Note: the PDK is modified. The flow below ran on ASAP7 with modified .lib files, in which the cells' delays, pin capacitances and power were randomly rescaled. The results are therefore not those of the original ASAP7. The other PDK files (.lef, .gds, wire RC) are unchanged.

<file path="config.mk">
export PLATFORM = asap7
export DESIGN_NAME = hazard_scoreboard_flat
export DESIGN_NICKNAME = d
export VERILOG_FILES = /design/src/rtl/hazard_scoreboard_if.sv /design/src/rtl/hazard_scoreboard.sv /design/src/flat_wrapper.sv
export SDC_FILE = /design/constraint.sdc
export NUM_CORES = 1
export LEC_CHECK = 0
export BUFFER_PORTS_ARGS = -buffer_cell BUFx2_ASAP7_75t_R
export CAP_MARGIN = 20
export CORE_MARGIN = 1
export CORE_UTILIZATION = 35
export CORNER = WC
export CTS_CLUSTER_DIAMETER = 15
export DETAILED_ROUTE_END_ITERATION = 16
export HOLD_SLACK_MARGIN = 10.0
export PLACE_DENSITY = 0.56
export SETUP_SLACK_MARGIN = 30.0
export SLEW_MARGIN = 0
export SYNTH_ARGS = -nofsm -noshare
export SYNTH_HDL_FRONTEND = slang
export SYNTH_SLANG_ARGS = --single-unit
export WC_NLDM_LIB_FILES = /design/modified/asap7sc7p5t_AO_RVT_SS_nldm_211120.lib /design/modified/asap7sc7p5t_INVBUF_RVT_SS_nldm_220122.lib /design/modified/asap7sc7p5t_OA_RVT_SS_nldm_211120.lib /design/modified/asap7sc7p5t_SIMPLE_RVT_SS_nldm_211120.lib /design/modified/asap7sc7p5t_SEQ_RVT_SS_nldm_220123.lib
</file>
<file path="constraint.sdc">
# times in ps, capacitances in fF
create_clock -name clk -period 1040 [get_ports clk]
set_clock_uncertainty 5 [all_clocks]
set_input_delay 104 -clock clk [delete_from_list [all_inputs] [get_ports clk]]
set_output_delay 104 -clock clk [all_outputs]
set_load 2 [all_outputs]
</file>
<file path="src/rtl/hazard_scoreboard_if.sv">
// Decoder <-> hazard scoreboard interface.
// master: ID-stage decoder (drives instruction info, observes stall/status).
// slave : hazard_scoreboard.
interface hazard_scoreboard_if #(
  parameter int REG_BITS = 5,
  parameter int CNT_W    = 32
);
  logic                     issue_valid;
  logic [REG_BITS-1:0]      rs;
  logic [REG_BITS-1:0]      rt;
  logic                     rs_used;
  logic                     rt_used;
  logic [REG_BITS-1:0]      dest;
  logic                     dest_we;
  logic                     flush;
  logic                     all_buf_req;
  logic                     all_buf_flags;
  logic                     stall;
  logic [(1<<REG_BITS)-1:0] busy_vec;
  logic                     timeout_err;
  logic [CNT_W-1:0]         stall_count;

  modport master (
    output issue_valid, rs, rt, rs_used, rt_used, dest, dest_we, flush,
           all_buf_req, all_buf_flags,
    input  stall, busy_vec, timeout_err, stall_count
  );

  modport slave (
    input  issue_valid, rs, rt, rs_used, rt_used, dest, dest_we, flush,
           all_buf_req, all_buf_flags,
    output stall, busy_vec, timeout_err, stall_count
  );
endinterface

</file>
<file path="src/rtl/hazard_scoreboard.sv">
// hazard_scoreboard: ID-stage RAW hazard detector built on a PIPE_DEPTH-deep
// tag pipeline of in-flight register writes. Also handles squash-on-flush,
// the all-SAD-buffer wait with sticky timeout, and a saturating stall counter.
// Optional feature macro: WB_BYPASS_EN -- when defined, the write-back entry
// (last pipe stage) is excluded from matching because the register file
// writes in the first half-cycle; requires PIPE_DEPTH >= 2.
module hazard_scoreboard #(
  parameter int PIPE_DEPTH = 3,
  parameter int REG_BITS   = 5,
  parameter int TIMEOUT    = 255,
  parameter int CNT_W      = 32
) (
  input  logic               clk,
  input  logic               rst,
  hazard_scoreboard_if.slave sb
);

  localparam int NREGS = 1 << REG_BITS;
`ifdef WB_BYPASS_EN
  localparam int MATCH_N = PIPE_DEPTH - 1;
`else
  localparam int MATCH_N = PIPE_DEPTH;
`endif
  localparam logic [15:0] TIMEOUT_C = 16'(TIMEOUT);

  // Tag pipeline: entry 0 is EX, entry PIPE_DEPTH-1 is the write-back stage.
  logic [PIPE_DEPTH-1:0] valid_reg;
  logic [REG_BITS-1:0]   tag_reg [PIPE_DEPTH];

  logic [NREGS-1:0]  busy_vec_c;
  logic              raw_rs;
  logic              raw_rt;
  logic              buf_wait;
  logic              stall_c;
  logic              insert_c;
  logic              wait_active;

  logic [15:0]       wait_cnt_reg;
  logic [15:0]       wait_cnt_next;
  logic              timeout_err_reg;
  logic              timeout_err_next;
  logic [CNT_W-1:0]  stall_count_reg;
  logic [CNT_W-1:0]  stall_count_next;

  // Per-register pending mask; register 0 is hardwired zero and never busy.
  genvar gi;
  generate
    for (gi = 0; gi < NREGS; gi++) begin : g_busy
      if (gi == 0) begin : g_zero
        assign busy_vec_c[gi] = 1'b0;
      end else begin : g_reg
        logic hit;
        // OR of every valid in-range entry whose tag names this register.
        always_comb begin
          hit = 1'b0;
          for (int i = 0; i < MATCH_N; i++) begin
            if (valid_reg[i] && (tag_reg[i] == REG_BITS'(gi))) hit = 1'b1;
          end
        end
        assign busy_vec_c[gi] = hit;
      end
    end
  endgenerate

  // Same-cycle hazard and stall decision, plus the insert qualifier for EX.
  always_comb begin
    raw_rs      = sb.rs_used & (sb.rs != '0) & busy_vec_c[sb.rs];
    raw_rt      = sb.rt_used & (sb.rt != '0) & busy_vec_c[sb.rt];
    buf_wait    = sb.all_buf_req & ~sb.all_buf_flags;
    stall_c     = sb.issue_valid & ~sb.flush & (raw_rs | raw_rt | buf_wait);
    insert_c    = sb.issue_valid & ~stall_c & ~sb.flush & sb.dest_we & (sb.dest != '0);
    wait_active = buf_wait & sb.issue_valid & ~sb.flush;
  end

  // Next-state for the wait counter, sticky timeout flag and stall counter.
  always_comb begin
    wait_cnt_next = 16'd0;
    if (wait_active) begin
      wait_cnt_next = (wait_cnt_reg == TIMEOUT_C) ? wait_cnt_reg : wait_cnt_reg + 16'd1;
    end
    timeout_err_next = timeout_err_reg | (wait_active & (wait_cnt_next == TIMEOUT_C));
    stall_count_next = stall_count_reg;
    if (stall_c && !(&stall_count_reg)) stall_count_next = stall_count_reg + CNT_W'(1);
  end

  // Advance the tag pipe every clock; a stalled/flushed/non-writing slot is a bubble.
  always_ff @(posedge clk or posedge rst) begin
    if (rst) begin
      valid_reg <= '0;
      for (int i = 0; i < PIPE_DEPTH; i++) tag_reg[i] <= '0;
    end else begin
      valid_reg[0] <= insert_c;
      tag_reg[0]   <= sb.dest;
      for (int i = 1; i < PIPE_DEPTH; i++) begin
        valid_reg[i] <= valid_reg[i-1];
        tag_reg[i]   <= tag_reg[i-1];
      end
    end
  end

  // Status registers: wait counter, sticky timeout, saturating stall count.
  always_ff @(posedge clk or posedge rst) begin
    if (rst) begin
      wait_cnt_reg    <= 16'd0;
      timeout_err_reg <= 1'b0;
      stall_count_reg <= '0;
    end else begin
      wait_cnt_reg    <= wait_cnt_next;
      timeout_err_reg <= timeout_err_next;
      stall_count_reg <= stall_count_next;
    end
  end

  assign sb.stall       = stall_c;
  assign sb.busy_vec    = busy_vec_c;
  assign sb.timeout_err = timeout_err_reg;
  assign sb.stall_count = stall_count_reg;

endmodule

</file>
<file path="src/flat_wrapper.sv">
// flat-port wrapper written by rule: the top's interface ports become plain ports
module hazard_scoreboard_flat 
#(
  parameter int PIPE_DEPTH = 3,
  parameter int REG_BITS   = 5,
  parameter int TIMEOUT    = 255,
  parameter int CNT_W      = 32
)
  (clk, rst, sb_issue_valid, sb_rs, sb_rt, sb_rs_used, sb_rt_used, sb_dest, sb_dest_we, sb_flush, sb_all_buf_req, sb_all_buf_flags, sb_stall, sb_busy_vec, sb_timeout_err, sb_stall_count);
  hazard_scoreboard_if #(.REG_BITS(REG_BITS), .CNT_W(CNT_W)) sb_i ();
  input  logic clk;
  input  logic rst;
  input wire logic [$bits(sb_i.issue_valid)-1:0] sb_issue_valid;
  input wire logic [$bits(sb_i.rs)-1:0] sb_rs;
  input wire logic [$bits(sb_i.rt)-1:0] sb_rt;
  input wire logic [$bits(sb_i.rs_used)-1:0] sb_rs_used;
  input wire logic [$bits(sb_i.rt_used)-1:0] sb_rt_used;
  input wire logic [$bits(sb_i.dest)-1:0] sb_dest;
  input wire logic [$bits(sb_i.dest_we)-1:0] sb_dest_we;
  input wire logic [$bits(sb_i.flush)-1:0] sb_flush;
  input wire logic [$bits(sb_i.all_buf_req)-1:0] sb_all_buf_req;
  input wire logic [$bits(sb_i.all_buf_flags)-1:0] sb_all_buf_flags;
  output wire logic [$bits(sb_i.stall)-1:0] sb_stall;
  output wire logic [$bits(sb_i.busy_vec)-1:0] sb_busy_vec;
  output wire logic [$bits(sb_i.timeout_err)-1:0] sb_timeout_err;
  output wire logic [$bits(sb_i.stall_count)-1:0] sb_stall_count;
  assign sb_i.issue_valid = sb_issue_valid;
  assign sb_i.rs = sb_rs;
  assign sb_i.rt = sb_rt;
  assign sb_i.rs_used = sb_rs_used;
  assign sb_i.rt_used = sb_rt_used;
  assign sb_i.dest = sb_dest;
  assign sb_i.dest_we = sb_dest_we;
  assign sb_i.flush = sb_flush;
  assign sb_i.all_buf_req = sb_all_buf_req;
  assign sb_i.all_buf_flags = sb_all_buf_flags;
  assign sb_stall = sb_i.stall;
  assign sb_busy_vec = sb_i.busy_vec;
  assign sb_timeout_err = sb_i.timeout_err;
  assign sb_stall_count = sb_i.stall_count;
  hazard_scoreboard #(.PIPE_DEPTH(PIPE_DEPTH), .REG_BITS(REG_BITS), .TIMEOUT(TIMEOUT), .CNT_W(CNT_W)) u_core (.clk(clk), .rst(rst), .sb(sb_i));
endmodule
</file>
<file path="asap7_excerpts/config.mk">
# Excerpt of asap7/config.mk
# The design's config.mk overrides what is set with ?=.
export DONT_USE_CELLS          = *x1p*_ASAP7* *xp*_ASAP7*
export DONT_USE_CELLS          += SDF* ICG*
export PLACE_DENSITY ?= 0.60
export MIN_ROUTING_LAYER       ?= M2
export MIN_CLK_ROUTING_LAYER   ?= M4
export MAX_ROUTING_LAYER       ?= M7
</file>
<file path="asap7_excerpts/tech.lef">
# Excerpt of asap7/lef/asap7_tech_1x_201209.lef
LAYER M2
  TYPE ROUTING ;
  DIRECTION HORIZONTAL ;
  WIDTH 0.018 ;
  PITCH 0.045 0.036 ;
END M2
LAYER M3
  TYPE ROUTING ;
  DIRECTION VERTICAL ;
  PITCH 0.036 ;
  WIDTH 0.018 ;
END M3
LAYER M4
  TYPE ROUTING ;
  DIRECTION HORIZONTAL ;
  PITCH 0.048 ;
  WIDTH 0.024 ;
END M4
LAYER M5
  TYPE ROUTING ;
  DIRECTION VERTICAL ;
  PITCH 0.048 ;
  WIDTH 0.024 ;
END M5
LAYER M6
  TYPE ROUTING ;
  DIRECTION HORIZONTAL ;
  PITCH 0.064 ;
  WIDTH 0.032 ;
END M6
LAYER M7
  TYPE ROUTING ;
  DIRECTION VERTICAL ;
  PITCH 0.064 ;
  WIDTH 0.032 ;
  TYPE ROUTING ;
  DIRECTION VERTICAL ;
END M7
# Excerpt of asap7/lef/asap7sc7p5t_28_R_1x_220121a.lef
SITE asap7sc7p5t
  CLASS CORE ;
  SIZE 0.054 BY 0.270 ;
END asap7sc7p5t
</file>
<file path="asap7_excerpts/setRC.tcl">
# Excerpt of asap7/setRC.tcl
# kohm/um and fF/um, for estimates until the routed wires are extracted.
set_layer_rc -layer M2 -resistance 4.62311E-02 -capacitance 1.84542E-01
set_layer_rc -layer M3 -resistance 3.63251E-02 -capacitance 1.53955E-01
set_layer_rc -layer M4 -resistance 2.03083E-02 -capacitance 1.89434E-01
set_layer_rc -layer M5 -resistance 1.93005E-02 -capacitance 1.71593E-01
set_layer_rc -layer M6 -resistance 1.18619E-02 -capacitance 1.76146E-01
set_layer_rc -layer M7 -resistance 1.25311E-02 -capacitance 1.47030E-01
set_wire_rc -signal -resistance 3.23151E-02 -capacitance 1.73323E-01
set_wire_rc -clock -resistance 5.13971E-02 -capacitance 1.44549E-01
</file>
<file path="asap7_excerpts/modified/cells.lib">
/* Modified .lib (not the original ASAP7 values) */
/* An excerpt, not the whole library; the values are the modified ones that the flow read. Cells:
   for some kinds of gate, the type with the most instances after synthesis of the first run. Some
   cells of the worst setup path after layout of the first run are included. Delay tables are given
   for some arcs of that path, cut to the rows and columns near its slews and loads. Of an arc's
   conditions, only those that set its delay on the path are kept. Further tables are examples, with
   their first few index points only. All files have the units and conditions of the first. Other
   cells, attributes and tables are omitted. */
/* /design/modified/asap7sc7p5t_AO_RVT_SS_nldm_211120.lib (modified) */
library (asap7sc7p5t_AO_RVT_SS_nldm_211120) {
  delay_model : table_lookup;
  capacitive_load_unit (1,ff);
  leakage_power_unit : "1pW";
  time_unit : "1ps";
  voltage_unit : "1V";
  input_threshold_pct_fall : 50;
  input_threshold_pct_rise : 50;
  nom_voltage : 0.63;
  output_threshold_pct_fall : 50;
  output_threshold_pct_rise : 50;
  slew_lower_threshold_pct_fall : 10;
  slew_lower_threshold_pct_rise : 10;
  slew_upper_threshold_pct_fall : 90;
  slew_upper_threshold_pct_rise : 90;
  lu_table_template (delay_template_7x7_x1) {
    variable_1 : input_net_transition;
    variable_2 : total_output_net_capacitance;
  }
  cell (AO221x1_ASAP7_75t_R) {
    area : 0.1458;
    leakage_power () {
      value : 962.643;
    }
    pin (Y) {
      direction : output;
      function : "(A1 * A2) + (B1 * B2) + (C)";
      max_capacitance : 46.08;
      timing () {
        related_pin : "A1";
        timing_sense : positive_unate;
        timing_type : combinational;
        cell_rise (delay_template_7x7_x1) {
          index_1 ("5, 10, 20");
          index_2 ("0.72, 1.44, 2.88");
          values ( \
            "34.5198, 39.9338, 49.3637", \
            "35.8697, 41.2957, 50.7336", \
            "38.8202, 44.2389, 53.6664" \
          );
        }
      }
    }
    pin (A1) {
      direction : input;
      capacitance : 0.314752;
    }
    pin (A2) {
      direction : input;
      capacitance : 0.291361;
    }
    pin (B1) {
      direction : input;
      capacitance : 0.348232;
    }
    pin (B2) {
      direction : input;
      capacitance : 0.324764;
    }
    pin (C) {
      direction : input;
      capacitance : 0.322484;
    }
  }
}
/* /design/modified/asap7sc7p5t_INVBUF_RVT_SS_nldm_220122.lib (modified) */
library (asap7sc7p5t_INVBUF_RVT_SS_nldm_211120) {
  lu_table_template (delay_template_7x7_x1) {
    variable_1 : input_net_transition;
    variable_2 : total_output_net_capacitance;
  }
  power_lut_template (power_template_7x7_x1) {
    variable_1 : input_transition_time;
    variable_2 : total_output_net_capacitance;
  }
  cell (BUFx2_ASAP7_75t_R) {
    area : 0.0729;
    leakage_power () {
      value : 1225.84;
    }
    pin (Y) {
      direction : output;
      function : "A";
      max_capacitance : 92.16;
      timing () {
        related_pin : "A";
        timing_sense : positive_unate;
        timing_type : combinational;
        cell_rise (delay_template_7x7_x1) {
          index_1 ("5, 10, 20");
          index_2 ("1.44, 2.88, 5.76");
          values ( \
            "39.7836, 48.4188, 64.1656", \
            "42.8758, 51.5497, 67.1345", \
            "48.7321, 57.3278, 73.089" \
          );
        }
      }
      internal_power () {
        related_pin : "A";
        rise_power (power_template_7x7_x1) {
          index_1 ("5, 10");
          index_2 ("1.44, 2.88, 5.76");
          values ( \
            "0.214986, 0.224778, 0.232442", \
            "0.212014, 0.221478, 0.229223" \
          );
        }
      }
    }
    pin (A) {
      direction : input;
      capacitance : 0.37481;
    }
  }
  cell (INVx1_ASAP7_75t_R) {
    area : 0.04374;
    leakage_power () {
      value : 742.516;
    }
    pin (Y) {
      direction : output;
      function : "!A";
      max_capacitance : 46.08;
      timing () {
        related_pin : "A";
        timing_sense : negative_unate;
        timing_type : combinational;
        cell_rise (delay_template_7x7_x1) {
          index_1 ("5, 10");
          index_2 ("0.72, 1.44, 2.88");
          values ( \
            "9.24051, 13.5997, 22.2072", \
            "10.8861, 15.2753, 23.8927" \
          );
        }
      }
    }
    pin (A) {
      direction : input;
      capacitance : 0.532465;
    }
  }
}
/* /design/modified/asap7sc7p5t_OA_RVT_SS_nldm_211120.lib (modified) */
library (asap7sc7p5t_OA_RVT_SS_nldm_211120) {
  lu_table_template (delay_template_7x7_x1) {
    variable_1 : input_net_transition;
    variable_2 : total_output_net_capacitance;
  }
  cell (OA211x2_ASAP7_75t_R) {
    area : 0.11664;
    leakage_power () {
      value : 1189.7;
    }
    pin (Y) {
      direction : output;
      function : "(A1 * B * C) + (A2 * B * C)";
      max_capacitance : 92.16;
      timing () {
        related_pin : "A1";
        timing_sense : positive_unate;
        timing_type : combinational;
        cell_rise (delay_template_7x7_x1) {
          index_1 ("5, 10");
          index_2 ("1.44, 2.88, 5.76");
          values ( \
            "35.9422, 42.1405, 52.5159", \
            "37.2603, 43.4434, 53.8314" \
          );
        }
      }
    }
    pin (A1) {
      direction : input;
      capacitance : 0.325813;
    }
    pin (A2) {
      direction : input;
      capacitance : 0.34661;
    }
    pin (B) {
      direction : input;
      capacitance : 0.262758;
    }
    pin (C) {
      direction : input;
      capacitance : 0.270112;
    }
  }
}
/* /design/modified/asap7sc7p5t_SIMPLE_RVT_SS_nldm_211120.lib (modified) */
library (asap7sc7p5t_SIMPLE_RVT_SS_nldm_211120) {
  lu_table_template (delay_template_7x7_x1) {
    variable_1 : input_net_transition;
    variable_2 : total_output_net_capacitance;
  }
  power_lut_template (power_template_7x7_x1) {
    variable_1 : input_transition_time;
    variable_2 : total_output_net_capacitance;
  }
  cell (AND2x6_ASAP7_75t_R) {
    area : 0.17496;
    pin (Y) {
      direction : output;
      function : "(A * B)";
      max_capacitance : 368.64;
      timing () {
        related_pin : "A";
        timing_sense : positive_unate;
        timing_type : combinational;
        cell_fall (delay_template_7x7_x1) {
          index_1 ("40, 80");
          index_2 ("5.76, 11.52");
          values ( \
            "68.1098, 76.6756", \
            "86.3931, 95.1325" \
          );
        }
      }
    }
    pin (A) {
      direction : input;
      capacitance : 0.875925;
    }
    pin (B) {
      direction : input;
      capacitance : 0.84138;
    }
  }
  cell (AND4x1_ASAP7_75t_R) {
    area : 0.10206;
    leakage_power () {
      value : 1563.24;
    }
    pin (Y) {
      direction : output;
      function : "(A * B * C * D)";
      max_capacitance : 46.08;
    }
    pin (A) {
      direction : input;
      capacitance : 0.508816;
    }
    pin (B) {
      direction : input;
      capacitance : 0.470066;
    }
    pin (C) {
      direction : input;
      capacitance : 0.466724;
    }
    pin (D) {
      direction : input;
      capacitance : 0.484363;
    }
  }
  cell (NAND2x1_ASAP7_75t_R) {
    area : 0.08748;
    leakage_power () {
      value : 999.502;
    }
    pin (Y) {
      direction : output;
      function : "(!A) + (!B)";
      max_capacitance : 46.08;
      timing () {
        related_pin : "A";
        timing_sense : negative_unate;
        timing_type : combinational;
        cell_rise (delay_template_7x7_x1) {
          index_1 ("5, 10");
          index_2 ("0.72, 1.44, 2.88");
          values ( \
            "22.1914, 29.228, 43.0047", \
            "24.629, 31.726, 45.5599" \
          );
        }
      }
    }
    pin (A) {
      direction : input;
      capacitance : 0.712172;
    }
    pin (B) {
      direction : input;
      capacitance : 0.711822;
    }
  }
  cell (NOR2x1_ASAP7_75t_R) {
    area : 0.08748;
    leakage_power () {
      value : 892.67;
    }
    pin (Y) {
      direction : output;
      function : "(!A * !B)";
      max_capacitance : 46.08;
      timing () {
        related_pin : "A";
        timing_sense : negative_unate;
        timing_type : combinational;
        cell_rise (delay_template_7x7_x1) {
          index_1 ("5, 10");
          index_2 ("0.72, 1.44");
          values ( \
            "15.0603, 20.0824", \
            "16.8229, 21.8823" \
          );
        }
      }
    }
    pin (A) {
      direction : input;
      capacitance : 1.02482;
    }
    pin (B) {
      direction : input;
      capacitance : 1.04166;
    }
  }
  cell (OR2x2_ASAP7_75t_R) {
    area : 0.08748;
    pin (Y) {
      direction : output;
      function : "(A) + (B)";
      max_capacitance : 92.16;
      timing () {
        related_pin : "A";
        timing_sense : positive_unate;
        timing_type : combinational;
        cell_fall (delay_template_7x7_x1) {
          index_1 ("40, 80");
          index_2 ("1.44, 2.88");
          values ( \
            "65.5394, 73.2415", \
            "77.1139, 85.2382" \
          );
        }
      }
    }
    pin (A) {
      direction : input;
      capacitance : 0.335854;
    }
    pin (B) {
      direction : input;
      capacitance : 0.345643;
    }
  }
  cell (OR3x1_ASAP7_75t_R) {
    area : 0.08748;
    leakage_power () {
      value : 1261.83;
    }
    pin (Y) {
      direction : output;
      function : "(A) + (B) + (C)";
      max_capacitance : 46.08;
      timing () {
        related_pin : "C";
        timing_sense : positive_unate;
        timing_type : combinational;
        cell_fall (delay_template_7x7_x1) {
          index_1 ("40, 80");
          index_2 ("1.44, 2.88, 5.76, 11.52");
          values ( \
            "82.1043, 95.4208, 118.389, 160.725", \
            "91.1557, 104.796, 127.986, 170.452" \
          );
        }
      }
    }
    pin (A) {
      direction : input;
      capacitance : 0.389917;
    }
    pin (B) {
      direction : input;
      capacitance : 0.362741;
    }
    pin (C) {
      direction : input;
      capacitance : 0.363111;
    }
  }
  cell (OR5x1_ASAP7_75t_R) {
    area : 0.11664;
    pin (Y) {
      direction : output;
      function : "(A) + (B) + (C) + (D) + (E)";
      max_capacitance : 46.08;
      timing () {
        related_pin : "A";
        timing_sense : positive_unate;
        timing_type : combinational;
        cell_fall (delay_template_7x7_x1) {
          index_1 ("10, 20, 40");
          index_2 ("0.72, 1.44");
          values ( \
            "87.6879, 98.1611", \
            "89.9987, 100.481", \
            "96.2022, 106.658" \
          );
        }
      }
      timing () {
        related_pin : "E";
        timing_sense : positive_unate;
        timing_type : combinational;
        cell_fall (delay_template_7x7_x1) {
          index_1 ("20, 40, 80");
          index_2 ("0.72, 1.44, 2.88, 5.76");
          values ( \
            "109.096, 119.576, 136.117, 162.862", \
            "113.659, 124.134, 140.719, 167.431", \
            "121.32, 131.755, 148.271, 175.034" \
          );
        }
      }
    }
    pin (A) {
      direction : input;
      capacitance : 0.342971;
    }
    pin (B) {
      direction : input;
      capacitance : 0.308665;
    }
    pin (C) {
      direction : input;
      capacitance : 0.307568;
    }
    pin (D) {
      direction : input;
      capacitance : 0.308477;
    }
    pin (E) {
      direction : input;
      capacitance : 0.334886;
    }
  }
  cell (TIEHIx1_ASAP7_75t_R) {
    area : 0.04374;
    leakage_power () {
      value : 0.981812;
    }
    pin (H) {
      direction : output;
      function : "1";
    }
  }
  cell (XNOR2x1_ASAP7_75t_R) {
    area : 0.17496;
    leakage_power () {
      value : 1761.52;
    }
    pin (Y) {
      direction : output;
      function : "(A * B) + (!A * !B)";
      max_capacitance : 46.08;
      timing () {
        related_pin : "B";
        timing_sense : negative_unate;
        timing_type : combinational;
        when : "!A";
        cell_rise (delay_template_7x7_x1) {
          index_1 ("10, 20, 40");
          index_2 ("0.72, 1.44, 2.88");
          values ( \
            "20.5629, 26.6094, 38.5083", \
            "23.8255, 29.8723, 41.7673", \
            "29.0318, 36.0017, 48.1893" \
          );
        }
      }
      internal_power () {
        related_pin : "B";
        when : "!A";
        rise_power (power_template_7x7_x1) {
          index_1 ("5, 10, 20");
          index_2 ("0.72, 1.44, 2.88");
          values ( \
            "0.220349, 0.22114, 0.221788", \
            "0.21788, 0.21864, 0.220082", \
            "0.215441, 0.216614, 0.218121" \
          );
        }
      }
    }
    pin (A) {
      direction : input;
      capacitance : 1.12841;
    }
    pin (B) {
      direction : input;
      capacitance : 1.13556;
    }
  }
}
/* /design/modified/asap7sc7p5t_SEQ_RVT_SS_nldm_220123.lib (modified) */
library (asap7sc7p5t_SEQ_RVT_SS_nldm_220123) {
  lu_table_template (delay_template_7x7) {
    variable_1 : input_net_transition;
    variable_2 : total_output_net_capacitance;
  }
  power_lut_template (passive_power_template_7x1) {
    variable_1 : input_transition_time;
  }
  cell (DFFASRHQNx1_ASAP7_75t_R) {
    area : 0.37908;
    leakage_power () {
      value : 2482.72;
    }
    pin (QN) {
      direction : output;
      function : "IQN";
      max_capacitance : 46.08;
      timing () {
        related_pin : "CLK";
        timing_sense : non_unate;
        timing_type : rising_edge;
        cell_fall (delay_template_7x7) {
          index_1 ("40, 80");
          index_2 ("1.44, 2.88");
          values ( \
            "113.369, 129.145", \
            "125.636, 141.414" \
          );
        }
      }
    }
    pin (CLK) {
      direction : input;
      capacitance : 0.312467;
      internal_power () {
        when : "(!D * !RESETN * !SETN * !QN)";
        rise_power (passive_power_template_7x1) {
          index_1 ("5, 10");
          values ( \
            "0.2059, 0.204375" \
          );
        }
      }
    }
    pin (D) {
      direction : input;
      capacitance : 0.380024;
    }
    pin (RESETN) {
      direction : input;
      capacitance : 0.506898;
    }
    pin (SETN) {
      direction : input;
      capacitance : 0.739015;
    }
    ff (IQN,IQNN) {
      clear : "!SETN";
      clocked_on : "CLK";
      next_state : "!D";
      preset : "!RESETN";
    }
  }
}
</file>
# results with the modified .lib
Word level (Yosys, flattened, before mapping)
Cells that the tools add are included.
{"block": "totals", "in_bits": 24, "mem_count": 0, "mem_bits_rw": 0, "latchBits": 0, "elab_cells": 324, "mem_bits_ro": 0, "reg_bits": 67}
{"block": "classes", "n_mux": 99, "n_eq_ne": 95, "n_lt_le_gt_ge": 2, "n_reduce_logical": 99, "n_shift": 0, "div": 0, "n_addsub": 2, "bitwise_logic": 20, "n_mul": 0}
{"cell": "$eq 5x5->1 const B", "n": 48}
{"cell": "$eq 5x4->1 const B", "n": 24}
{"cell": "$mux 1", "n": 95}
{"cell": "$logic_and 1x1->1", "n": 94}
{"cell": "$eq 5x3->1 const B", "n": 12}
{"cell": "$add 32x1->32 const B", "n": 1}
{"cell": "$eq 16x8->1 const B", "n": 2}
{"cell": "$mux 16", "n": 2}
{"cell": "$reduce_and 32->1", "n": 1}
{"cell": "$eq 5x2->1 const B", "n": 6}
{"cell": "$add 16x1->16 const B", "n": 1}
{"cell": "$eq 5x1->1 const B", "n": 3}
{"cell": "$reduce_bool 5->1", "n": 3}
{"cell": "$and 1x1->1", "n": 14}
{"cell": "$lt 5x6->1 const B", "n": 2}
{"cell": "$bmux 1 s5", "n": 2}
{"cell": "$not 1->1", "n": 3}
{"cell": "$or 1x1->1", "n": 3}
{"cell": "$logic_not 1->1", "n": 1}

Depth between registers and ports, before layout
Gate-level depths: netlist of the first run.
{"block": "depth", "depth_word": 16, "mapped_depth": 15, "ltp_nobuf": 10}

Worst setup path after synthesis of the first run
Ideal clock, no wire load.
{"block": "synth_timing", "path_kind": "register -> register", "startpoint": "register u_core.stall_count_reg[1], in the netlist u_core.sb.stall_count[1]", "endpoint": "register u_core.stall_count_reg[23], in the netlist u_core.sb.stall_count[23]", "path_buffers": 1, "setup_ps": 45.4, "synth_period_minus_slack_ps": 1041.5, "arrival_ps": 991.1, "required_time_ps": 989.6, "setup_slack_ps": -1.5, "path_stages_with_launch": 12, "cell_sequence": "DFFASRHQNx1 -> OR5x1 -> OR4x1 -> OR2x2 -> OR3x1 -> OR5x1 -> OR5x1 -> OR3x1 -> AND2x4 -> BUFx6f -> AND5x1 -> XNOR2x1"}
{"block": "synth_between", "elab_chain_cells": 3}
{"element": "from (decl)", "line": "hazard_scoreboard.sv:42", "source": "logic [CNT_W-1:0] stall_count_reg;"}
{"element": "from (signal assigned)", "line": "hazard_scoreboard.sv:110", "source": "stall_count_reg <= stall_count_next;"}
{"element": "parallel branches: the longest is 3 deep, another holds $add 32x1->32"}
Parallel ways; which one is timed is not known.
A chain may end at the register's enable or synchronous reset.

Worst setup path after layout of the first run
{"block": "layout_timing", "startpoint": "register u_core.stall_count_reg[0], in the netlist u_core.sb.stall_count[0]", "endpoint": "register u_core.stall_count_reg[29], in the netlist u_core.sb.stall_count[29]"}
Same word-level chain as after synthesis.

Use of the excerpt's cells after synthesis of the first run
{"cell_type": "BUFx2", "n": 91, "area_um2": 6.634}
{"cell_type": "INVx1", "n": 89, "area_um2": 3.893}
{"cell_type": "DFFASRHQNx1", "n": 67, "area_um2": 25.398}
{"cell_type": "AND4x1", "n": 39, "area_um2": 3.980}
{"cell_type": "XNOR2x1", "n": 30, "area_um2": 5.249}
{"cell_type": "OR3x1", "n": 25, "area_um2": 2.187}
{"cell_type": "AO221x1", "n": 24, "area_um2": 3.499}
{"cell_type": "NOR2x1", "n": 24, "area_um2": 2.100}
{"cell_type": "NAND2x1", "n": 15, "area_um2": 1.312}
{"cell_type": "OA211x2", "n": 12, "area_um2": 1.400}
{"cell_type": "OR2x2", "n": 10, "area_um2": 0.875}
{"cell_type": "OR5x1", "n": 9, "area_um2": 1.050}
{"cell_type": "TIEHIx1", "n": 1, "area_um2": 0.044}
{"cell_type": "other types (25)", "n": 177, "area_um2": 19.304}
{"cell_type": "all cells", "n": 613, "area_um2": 76.924}

Worst setup path after layout of the first run, arc by arc
Extracted parasitics: loads include the wires, and delays are computed at the effective capacitance, not at the whole load.
{"block": "layout_path_start", "path_kind": "register -> register", "launch_clock_arrival_ps": 147.6}
{"cell_type": "DFFASRHQNx1", "arc": "CLK -> QN", "edges": "rise -> fall", "input_wire_delay_ps": 0.0, "input_transition_ps": 46.3, "fanout": 2, "load_cap_fF": 1.50, "arc_delay_ps": 115.9}
{"cell_type": "OR5x1", "arc": "E -> Y", "edges": "fall -> fall", "input_wire_delay_ps": 0.1, "input_transition_ps": 50.2, "fanout": 2, "load_cap_fF": 1.64, "arc_delay_ps": 128.3}
{"cell_type": "OR4x1", "arc": "C -> Y", "edges": "fall -> fall", "input_wire_delay_ps": 0.3, "input_transition_ps": 54.1, "fanout": 3, "load_cap_fF": 1.53, "arc_delay_ps": 105.5}
{"cell_type": "OR2x2", "arc": "A -> Y", "edges": "fall -> fall", "input_wire_delay_ps": 0.2, "input_transition_ps": 47.4, "fanout": 2, "load_cap_fF": 1.20, "arc_delay_ps": 66.4}
{"cell_type": "OR3x1", "arc": "A -> Y", "edges": "fall -> fall", "input_wire_delay_ps": 0.1, "input_transition_ps": 26.1, "fanout": 2, "load_cap_fF": 1.05, "arc_delay_ps": 70.3}
{"cell_type": "OR5x1", "arc": "A -> Y", "edges": "fall -> fall", "input_wire_delay_ps": 0.1, "input_transition_ps": 33.9, "fanout": 2, "load_cap_fF": 1.37, "arc_delay_ps": 103.7}
{"cell_type": "OR5x1", "arc": "D -> Y", "edges": "fall -> fall", "input_wire_delay_ps": 0.1, "input_transition_ps": 50.0, "fanout": 2, "load_cap_fF": 1.42, "arc_delay_ps": 124.6}
{"cell_type": "OR3x1", "arc": "C -> Y", "edges": "fall -> fall", "input_wire_delay_ps": 0.1, "input_transition_ps": 51.0, "fanout": 3, "load_cap_fF": 3.43, "arc_delay_ps": 102.2}
{"cell_type": "AND2x6", "arc": "A -> Y", "edges": "fall -> fall", "input_wire_delay_ps": 0.2, "input_transition_ps": 70.4, "fanout": 8, "load_cap_fF": 5.49, "arc_delay_ps": 81.5}
{"cell_type": "AND5x1", "arc": "D -> Y", "edges": "fall -> fall", "input_wire_delay_ps": 0.2, "input_transition_ps": 29.3, "fanout": 1, "load_cap_fF": 1.44, "arc_delay_ps": 62.2}
{"cell_type": "XNOR2x1", "arc": "B -> Y", "edges": "fall -> rise", "input_wire_delay_ps": 0.1, "input_transition_ps": 30.5, "fanout": 1, "load_cap_fF": 0.50, "arc_delay_ps": 24.5}
{"block": "layout_path_end", "arrival_ps": 1134.2, "required_time_ps": 1148.7, "setup_slack_ps": 14.5}

# results with the modified .lib
==> results.yml, run 1 <==
global_routing:
  use_m3_pct: 17.23
  gr-usage-m2_pct: 18.47
  overflow: 0
  grtUsagem4_pct: 2.022
  grt_pass1_vias: 5657
  grt_max_degree: 68
  grt.total_usage_pct: 8.157
  busiest_layer: "M2"
  grt_pass1_wl_mm: 2.981
cells_and_area:
  antenna_cells: 0
  area_growth_pct: 17.08
  drive_gt1_share_pct: 30.46
  fin_nets: 751
  nFillCells: 1097
  largest_register_ffs: 32
  final_cell_mix: "BUFx2, INVx1, DFFASRHQNx1, TIEHIx1"
  layout_commonest_cell: "BUFx2"
  instances_no_fill: 840
clock_tree:
  cts_buffers: 9
  clk-insertion-delay-late_ps: 150
  root_buffer: "BUFx4"
  cts_tree: "done"
  cts.sinks: 67
  clk_path_buf_depth: 2
  htreeDepth: 3
  path_clk_slew_ps: 47
route:
  drt-total-wl_mm: 1.933
  antenna_left: 0
  vias_per_cell: 7.388
  drt-pass1-iter-count: 4
  vias: 6206
  drt_iter0_markers: 243
  route.detailed.drc: 0
  wl_per_cell_um: 2.301
timing:
  fin_crit_ps: 1025
  tightest_slew_ps: 204.9
  slew_violations: 0
  max_slew_margin_pct: 35.98
  finalHoldViolations: 0
  period_share_pct: 98.60
  fin_setup_tns_ps: 0
  whs_ps: 30.39
  setup_viol: 0
  rsz0062_at_grt: "yes"
  max_freq_mhz: 975.2
pwr:
  vdd_drop_max_mv: 0.8936
  pwr_density_cell_nw_per_um2: 2321
  leakagePower_nw: 756.9
floorplan:
  ios: 90
  initial_utilization_pct: 35.66
  rows: 54
  die_area_um2: 283.1
  die_w_um: 16.83
  coreArea_um2: 215.7
  die_height_um: 16.83
logic_synthesis:
  postSynthAreaPerCell_um2: 0.1255
  synth-seq-cells: 67
  synth_warnings: 1
  yosysUniqueCellTypes: 38
  yosysSeqAreaShare_pct: 33.02
  netlist_instances: 613
  netlist_area_um2: 76.92
  synth_top_area_share_pct: 33.02
  synth_top_cell_by_area: "DFFASRHQNx1"
  synthTopCellsByArea: "DFFASRHQNx1, BUFx2, XNOR2x1"
placement:
  dp_cells: 791
  dp_hpwl_mm: 1.477
  gp_congestion: 0.6107
  port_buffers: 88
critical_path:
  crit_path_end_kind: "flop"
  crit_chain: "OR5x1 > OR4x1 > OR2x2 > OR3x1 > OR5x1 > OR5x1 > OR3x1 > AND2x6 > AND5x1 > XNOR2x1"
  cpMaxStageDelayCell: "OR5x1"
  cp_top_family: "simple AND/OR/NAND/NOR gates"
  crit_top_cell: "OR5x1"
  cp_max_fo: 8
  cp.required_ps: 1149
  critPathBufInv: 0
  cp.depth: 10
  crit_arrival_ps: 1134
  path_class: "flop to flop"
  slowest_delay_ps: 128
  rr_worst_depth: 10
  startpoint_type: "flop"
status:
  status: "finished, final reports clean"
hold_path:
  hold_path.class: "input port to async pin"
flow_run:
  maxCapViolations: 0
## per-layer routing
layer	vias to the layer above	share of wire, %	routed length (um)
M1	2253	-	-
M2	3461	37	708
M3	429	51	987
M4	61	9.8	189
M5	2	2.4	46
M6	0	0.052	1
M7	-	0	0
## synthesized netlist by cell type
cell          n
AO21x1       15
AO31x2        1
NAND2x1      15
AO22x1        7
AO32x1        3
XNOR2x2       2
AO221x1      24
INVx1        89
AO222x2       4
OR3x1        25
BUFx2        91
AND5x1       29
OA33x2        2
NAND3x1       3
AND3x1       39
OAI21x1       4
OR4x1        13
AOI211x1      3
AO211x2       1
AND4x1       39
OR2x2        10
AOI221x1      2
OR5x1         9
AND2x2       31
XNOR2x1      30
NOR3x1        1
NOR2x1       24
BUFx4f        1
AND2x4        1
DFFASRHQNx1  67
OA211x2      12
OA21x2        6
XOR2x2        3
BUFx6f        2
TIELOx1       1
OAI22x1       1
TIEHIx1       1
AOI21x1       2
## metrics by stage
| step | cell area (um2) | util (%) | worst slack (ps) | power [W] |
|---|---|---|---|---|
| final | 90.06 | 41.75 | 14.52 | 0.0002091 |
| after global routing | 90.06 | 41.75 | -10.18 | 0.0002162 |
| after CTS | 89.62 | 41.55 | 17.98 | 0.0002096 |
| after detailed placement | 83.81 | 38.85 | 15.90 | 0.0001445 |
| after global placement | 83.81 | 38.85 | 21.83 | 0.0001440 |
| after floorplan | 79.96 | - | 4.703 | 0.0001157 |
## worst reg2reg max path: cells and delay by family, from the launching register on
family / cells / stage delay [ps]
flip-flops: 1 / 116
AND/OR/NAND/NOR: 9 / 846
XOR/XNOR: 1 / 25
## path summary, 6_finish.rpt
path	from	endpoint	slack (ps)
setup reg to reg	u_core.sb.stall_count[0]$_DFFE_PP0P_	u_core.sb.stall_count[29]$_DFFE_PP0P_	15
hold / removal	rst	u_core.tag_reg[11]$_DFF_PP0_	30
setup / recovery	u_core.sb.stall_count[0]$_DFFE_PP0P_	u_core.sb.stall_count[29]$_DFFE_PP0P_	15
hold reg to reg	u_core.wait_cnt_reg[7]$_DFF_PP0_	u_core.wait_cnt_reg[7]$_DFF_PP0_	94
min in group clk	sb_dest_we	u_core.valid_reg[0]$_DFF_PP0_	42
max in group asynchronous	rst	u_core.tag_reg[1]$_DFF_PP0_	935
## report_power, final
group / switching [W] / leakage (nW) / internal (W)
clock: 0.0000171 / 24.8 / 0.0000440
sequential: 0.0000112 / 102 / 0.0000612
combinational: 0.0000304 / 631 / 0.0000444
## final cells by class
type / instances / area [um2] / area share (%)
clock buffers: 15 / 2.041 / 2.266
repair buffers: 129 / 11.59 / 12.87
well taps: 108 / 3.149 / 3.497
multi-input cells: 363 / 40.94 / 45.46
clock inverters: 1 / 0.05832 / 0.06476
flip-flops and latches: 67 / 25.40 / 28.20
tie cells: 68 / 2.974 / 3.303
inverters: 89 / 3.907 / 4.339
## logic make-up after synthesis
| group | synth area share, % |
|---|---|
| xor+xnor | 7.866 |
| buf+inv | 14.22 |
| flops | 33.02 |
| compound gates | 14.73 |
| simple gates | 30.06 |
| other cells | 0.1137 |
## what timing repair did
item / CTS / global route
cloned: 2 / 0
endpoints found under the hold margin: 6 / 0
setup buffers: 17 / 3
pin swaps: 7 / 8
endpoints found under the setup margin: 25 / 31
hold buffers: 11 / 0
gates resized for setup: 3 / 0
(Power assumes the default switching activity.)
==> run 2: changes to the inputs <==
- CELL_PAD_IN_SITES_DETAIL_PLACEMENT: default -> 1
- CELL_PAD_IN_SITES_GLOBAL_PLACEMENT: default -> 2
- CORE_UTILIZATION: 35 -> 34
- PLACE_DENSITY: 0.56 -> 0.78
- REMOVE_ABC_BUFFERS: default -> 1
# results with the modified .lib
==> run 2 against run 1 <==
Against the previous run: wire length is 8.3% higher; worst setup slack better by 6.4 ps; clock power is 25% lower.
==> results.yml, run 2 (synthesized netlist as in run 1, its figures left out) <==
placement:
  dp_hpwl_mm: 1.609
  dpl_cell_area_um2: 84.16
  port_buffers: 88
  place_ws_ps: 5.325
  gp_congestion: 0.5878
  dp_cells: 795
timing:
  fin_setup_tns_ps: 0
  rsz0062_at_grt: "yes"
  finalHoldViolations: 0
  max_slew_margin_pct: 37.28
  worst_slack_ps: 20.91
  whs_ps: 31.28
  setup_viol: 0
  slew_violations: 0
  tightest_slew_ps: 200.7
  fin_crit_ps: 1019
  max_freq_mhz: 981.3
  period_share_pct: 97.99
pwr:
  sw_frac_of_total_pct: 30.32
  combinationalPowerShare_pct: 40.0
  power_switching_w: 0.00005978
  leakagePower_nw: 764.9
  p_clk_share_pct: 23.1
  vdd_drop_max_mv: 0.9110
  pwr_density_cell_nw_per_um2: 2176
  p_int_w: 0.0001367
  pwr-share-seq_pct: 36.9
route:
  drt-total-wl_mm: 2.094
  vias_per_cell: 7.517
  antenna_left: 0
  vias: 6367
  drt-pass1-iter-count: 4
  wl_per_cell_um: 2.472
  route.detailed.drc: 0
  drt_iter0_markers: 164
global_routing:
  gr-usage-m2_pct: 20.38
  grt.total_usage_pct: 8.691
  use_m3_pct: 17.66
  grt_max_degree: 68
  overflow: 0
  grt_pass1_vias: 5838
  grtUsagem4_pct: 2.657
  busiest_layer: "M2"
  grt_pass1_wl_mm: 3.172
cells_and_area:
  area_growth_pct: 17.80
  antenna_cells: 0
  fin_area_um2: 90.61
  final_cell_mix: "BUFx2, INVx1, DFFASRHQNx1, TIEHIx1"
  fin_nets: 756
  instances_no_fill: 847
  largest_register_ffs: 32
  drive_gt1_share_pct: 31.48
  layout_commonest_cell: "BUFx2"
floorplan:
  die_w_um: 17.04
  die_height_um: 17.04
  die_area_um2: 290.4
  coreArea_um2: 222.9
  initial_utilization_pct: 34.51
  rows: 55
  ios: 90
critical_path:
  cp_max_fo: 8
  rr_worst_depth: 10
  crit_arrival_ps: 1125
  startpoint_type: "flop"
  cp.required_ps: 1146
  crit_path_end_kind: "flop"
  path_class: "flop to flop"
clock_tree:
  clk-insertion-delay-late_ps: 153
  cts.sinks: 67
  cts_tree: "done"
  htreeDepth: 3
  path_clk_slew_ps: 47
  clk_path_buf_depth: 2
  root_buffer: "BUFx4"
  cts_buffers: 9
hold_path:
  hold_path.class: "input port to async pin"
status:
  status: "finished, final reports clean"
flow_run:
  maxCapViolations: 0
[run 2: cell count changes in the layout (fill, tap and decap cells not counted), sizes merged]
cell  change
BUF       +2
INV       +3
[run 2: layout make-up]
type,instances,area (um2)
fillers,1416,132.3
clock buffers,12,1.341
multi-input cells,363,41.29
well taps,110,3.208
repair buffers,134,12.22
inverters,89,3.922
flip-flops and latches,67,25.40
tie cells,68,2.974
clock inverters,4,0.2624
[run 2: stage by stage]
stage / power, W / util, %
2_1_floorplan: 0.0001118 / -
3_3_place_gp: 0.0001447 / 37.75
3_5_place_dp: 0.0001456 / 37.75
4_1_cts: 0.0001968 / 39.98
5_1_grt: 0.0002045 / 40.65
6_report: 0.0001972 / 40.65
[run 2: per-layer routing]
layer  wire length (um)  part of all wire [%]
M2                  819                    39
M3                 1015                    48
M4                  208                   9.9
M5                   51                   2.4
M6                    0                     0
M7                    0                     0
[run 2: what timing repair did]
| action | CTS | global route |
|---|---|---|
| hold endpoints to repair | 6 | 0 |
| gates resized for setup | 4 | 6 |
| setup endpoints to repair | 31 | 31 |
| hold buffers | 11 | 0 |
| pin swaps | 7 | 21 |
| setup buffers | 15 | 8 |
| gates cloned | 2 | 0 |
[run 2: final timing paths]
| check | from | end | slack (ps) |
|---|---|---|---|
| worst max-delay path | u_core.sb.stall_count[4]$_DFFE_PP0P_ | u_core.sb.stall_count[17]$_DFFE_PP0P_ | 21 |
| worst min-delay path | rst | u_core.wait_cnt_reg[14]$_DFF_PP0_ | 31 |
| worst max register to register | u_core.sb.stall_count[4]$_DFFE_PP0P_ | u_core.sb.stall_count[17]$_DFFE_PP0P_ | 21 |
| worst min register to register | u_core.sb.stall_count[12]$_DFFE_PP0P_ | u_core.sb.stall_count[12]$_DFFE_PP0P_ | 94 |
| max in group asynchronous | rst | u_core.valid_reg[0]$_DFF_PP0_ | 941 |
| min in group clk | sb_dest_we | u_core.valid_reg[0]$_DFF_PP0_ | 46 |
[run 2: critical path, stage by stage, from the launching register on]
cell and delay [ps]:
DFFASRHQNx1 113, OR5x1 124, OR4x1 100, OR2x2 66
OR3x1 72, OR5x1 105, OR5x1 127, OR3x1 104
AND2x6 80, AND5x1 60, XNOR2x1 23
[run 2: power groups by stage]
stage | Clock, W | Sequential, W | Combinational (W)
5_1_grt | 0.0000485 | 0.0000736 | 0.0000824
6_report | 0.0000456 | 0.0000727 | 0.0000788
3_5_place_dp | 0 | 0.0000747 | 0.0000709
3_3_place_gp | 0 | 0.0000744 | 0.0000703
4_1_cts | 0.0000466 | 0.0000728 | 0.0000774
2_1_floorplan | 0 | 0.0000742 | 0.0000376
==> run 3: changes to the inputs <==
- REMOVE_ABC_BUFFERS: 1 -> default
# results with the modified .lib
==> run 3 against run 2 <==
Against the previous run: the run now ends with setup timing unresolved; largest cell class unchanged; clock-buffer cell count decreased by 1; critical path depth unchanged; critical endpoint is now u_core.sb.stall_count[29]$_DFFE_PP0P_; wire length decreased by 2.7%; first-iteration DRC count increased by 4.9%; critical path type unchanged; non-clock buffer count fell by 10.
==> results.yml, run 3 (synthesized netlist as in run 1, its figures left out) <==
status:
  status: "complete, but fails checks"
  violations: "setup timing"
timing:
  slew_violations: 0
  worst_slack_ps: -0.3531
  whs_ps: 31.52
  finalHoldViolations: 0
  max_freq_mhz: 961.2
  tightest_slew_ps: 201.8
  fin_setup_tns_ps: -0.3531
  period_share_pct: 100.0
  max_slew_margin_pct: 36.94
  setup_viol: 1
  rsz0062_at_grt: "yes"
  fin_crit_ps: 1040
pwr:
  pwr-share-seq_pct: 37.7
  p_clk_share_pct: 22.4
  vdd_drop_max_mv: 0.7520
  pwr_density_cell_nw_per_um2: 2183
  p_int_w: 0.0001345
  power_switching_w: 0.00005861
  combinationalPowerShare_pct: 40.0
  sw_frac_of_total_pct: 30.24
  leakagePower_nw: 739.1
critical_path:
  startpoint_type: "flop"
  crit_path_end_kind: "flop"
  rr_worst_depth: 10
  cpMaxStageDelayCell: "OR5x1"
  cp.required_ps: 1144
  path_class: "flop to flop"
  timing.rr.end: "u_core.sb.stall_count[29]$_DFFE_PP0P_"
  r2r_setup_slack_ps: -0.4
  crit_chain: "OR5x1 > OR4x1 > OR2x2 > OR3x1 > OR5x1 > OR5x1 > OR3x1 > AND2x6 > AND5x1 > XNOR2x1"
  crit_arrival_ps: 1144
  timing.rr.start: "u_core.sb.stall_count[3]$_DFFE_PP0P_"
  cp_max_fo: 8
  crit_top_cell: "OR5x1"
  slowest_delay_ps: 128
global_routing:
  grt_pass1_wl_mm: 3.129
  grt_max_degree: 68
  overflow: 0
  grtUsagem4_pct: 2.835
  gr-usage-m2_pct: 19.37
  grt_pass1_vias: 5697
  use_m3_pct: 17.51
  busiest_layer: "M2"
  grt.total_usage_pct: 8.500
cells_and_area:
  fin_nets: 746
  area_growth_pct: 15.43
  layout_commonest_cell: "BUFx2"
  drive_gt1_share_pct: 29.79
  instances_no_fill: 835
  multiInputGateArea_um2: 41.00
  fin_util_pct: 39.83
  largest_register_ffs: 32
  antenna_cells: 0
  final_cell_mix: "BUFx2, INVx1, DFFASRHQNx1, TIEHIx1"
  fin_area_um2: 88.79
  regArea_um2: 25.40
  nFillCells: 1424
placement:
  dpl_cell_area_um2: 83.86
  dp_cells: 793
  dp_hpwl_mm: 1.560
  gp_congestion: 0.5936
  port_buffers: 88
floorplan:
  initial_utilization_pct: 34.51
  rows: 55
  die_height_um: 17.04
  coreArea_um2: 222.9
  die_area_um2: 290.4
  die_w_um: 17.04
  ios: 90
clock_tree:
  path_clk_slew_ps: 44
  clk_path_buf_depth: 2
  root_buffer: "BUFx4"
  cts.sinks: 67
  htreeDepth: 3
  cts_tree: "done"
  clk-insertion-delay-late_ps: 149
  cts_buffers: 9
hold_path:
  hold_path.class: "input port to async pin"
route:
  drt-total-wl_mm: 2.038
  vias: 6118
  vias_per_cell: 7.327
  antenna_left: 0
  drt-pass1-iter-count: 4
  drt_iter0_markers: 172
  wl_per_cell_um: 2.441
  route.detailed.drc: 0
flow_run:
  maxCapViolations: 0
-- run 3: cell count changes in the layout (fill, tap and decap cells not counted) --
cell    before  now
BUFx6f      33   25
NOR2x2       4    2
AND5x2       1    0
NOR2x1      20   22
INVx2        5    4
INVx1       87   88
INVx4        1    0
AND5x1      28   29
BUFx3        3    0
-- run 3: how the worst max path moves through the flow --
stage	startpoint	endpoint	slack, ps	cells past startpoint
finish	u_core.sb.stall_count[3]$_DFFE_PP0P_	u_core.sb.stall_count[29]$_DFFE_PP0P_	-0.4	10
global route	u_core.sb.stall_count[0]$_DFFE_PP0P_	u_core.sb.stall_count[27]$_DFFE_PP0P_	-21	10
CTS	u_core.sb.stall_count[0]$_DFFE_PP0P_	u_core.sb.stall_count[29]$_DFFE_PP0P_	0.3	10
detailed placement	u_core.sb.stall_count[4]$_DFFE_PP0P_	u_core.sb.stall_count[23]$_DFFE_PP0P_	-5	10
global placement	u_core.sb.stall_count[4]$_DFFE_PP0P_	u_core.sb.stall_count[23]$_DFFE_PP0P_	11	10
floorplan	u_core.sb.stall_count[1]$_DFFE_PP0P_	u_core.sb.stall_count[23]$_DFFE_PP0P_	5	11
-- run 3: critical path: cells and delay by family (launching register included) --
kind             cells  cell delay (ps)
XOR/XNOR             1               23
AND/OR/NAND/NOR      9              858
flip-flops           1              115
-- run 3: cell type report --
| class | count | area share, % |
|---|---|---|
| Inverter | 89 | 4.401 |
| Timing Repair Buffer | 124 | 12.23 |
| Sequential cell | 67 | 28.60 |
| Multi-Input combinational cell | 363 | 46.17 |
| Clock buffer | 11 | 1.429 |
| Clock inverter | 3 | 0.1970 |
| Tie cell | 68 | 3.350 |
| Tap cell | 110 | 3.612 |
-- run 3: power groups by stage --
stage | sequential [W] | clock [W] | combinational [W]
final | 0.0000730 | 0.0000434 | 0.0000774
after global routing | 0.0000740 | 0.0000460 | 0.0000811
after CTS | 0.0000731 | 0.0000441 | 0.0000738
after detailed placement | 0.0000748 | 0 | 0.0000704
after global placement | 0.0000745 | 0 | 0.0000698
after floorplan | 0.0000729 | 0 | 0.0000427
-- run 3: timing repair --
action / in CTS / in global routing
setup buffers: 5 / 10
resized for setup: 2 / 2
pin swaps: 10 / 7
hold endpoints to repair: 6 / 0
cloned: 2 / 0
hold buffers: 11 / 0
setup endpoints to repair: 31 / 32
-- run 3: metrics by stage --
stage	total power, W	setup WS, ps
2_1_floorplan	0.0001157	4.703
3_3_place_gp	0.0001443	11.06
3_5_place_dp	0.0001452	-5.142
5_1_grt	0.0002011	-21.19
6_report	0.0001938	-0.3531
4_1_cts	0.0001910	0.3081
-- run 3: per-layer routing --
layer  up-vias  wire length [um]
M4          43               215
M5           0                43
M2        3474               750
M1        2237                 -
M6           0                 0
M3         364              1029
M7           -                 0
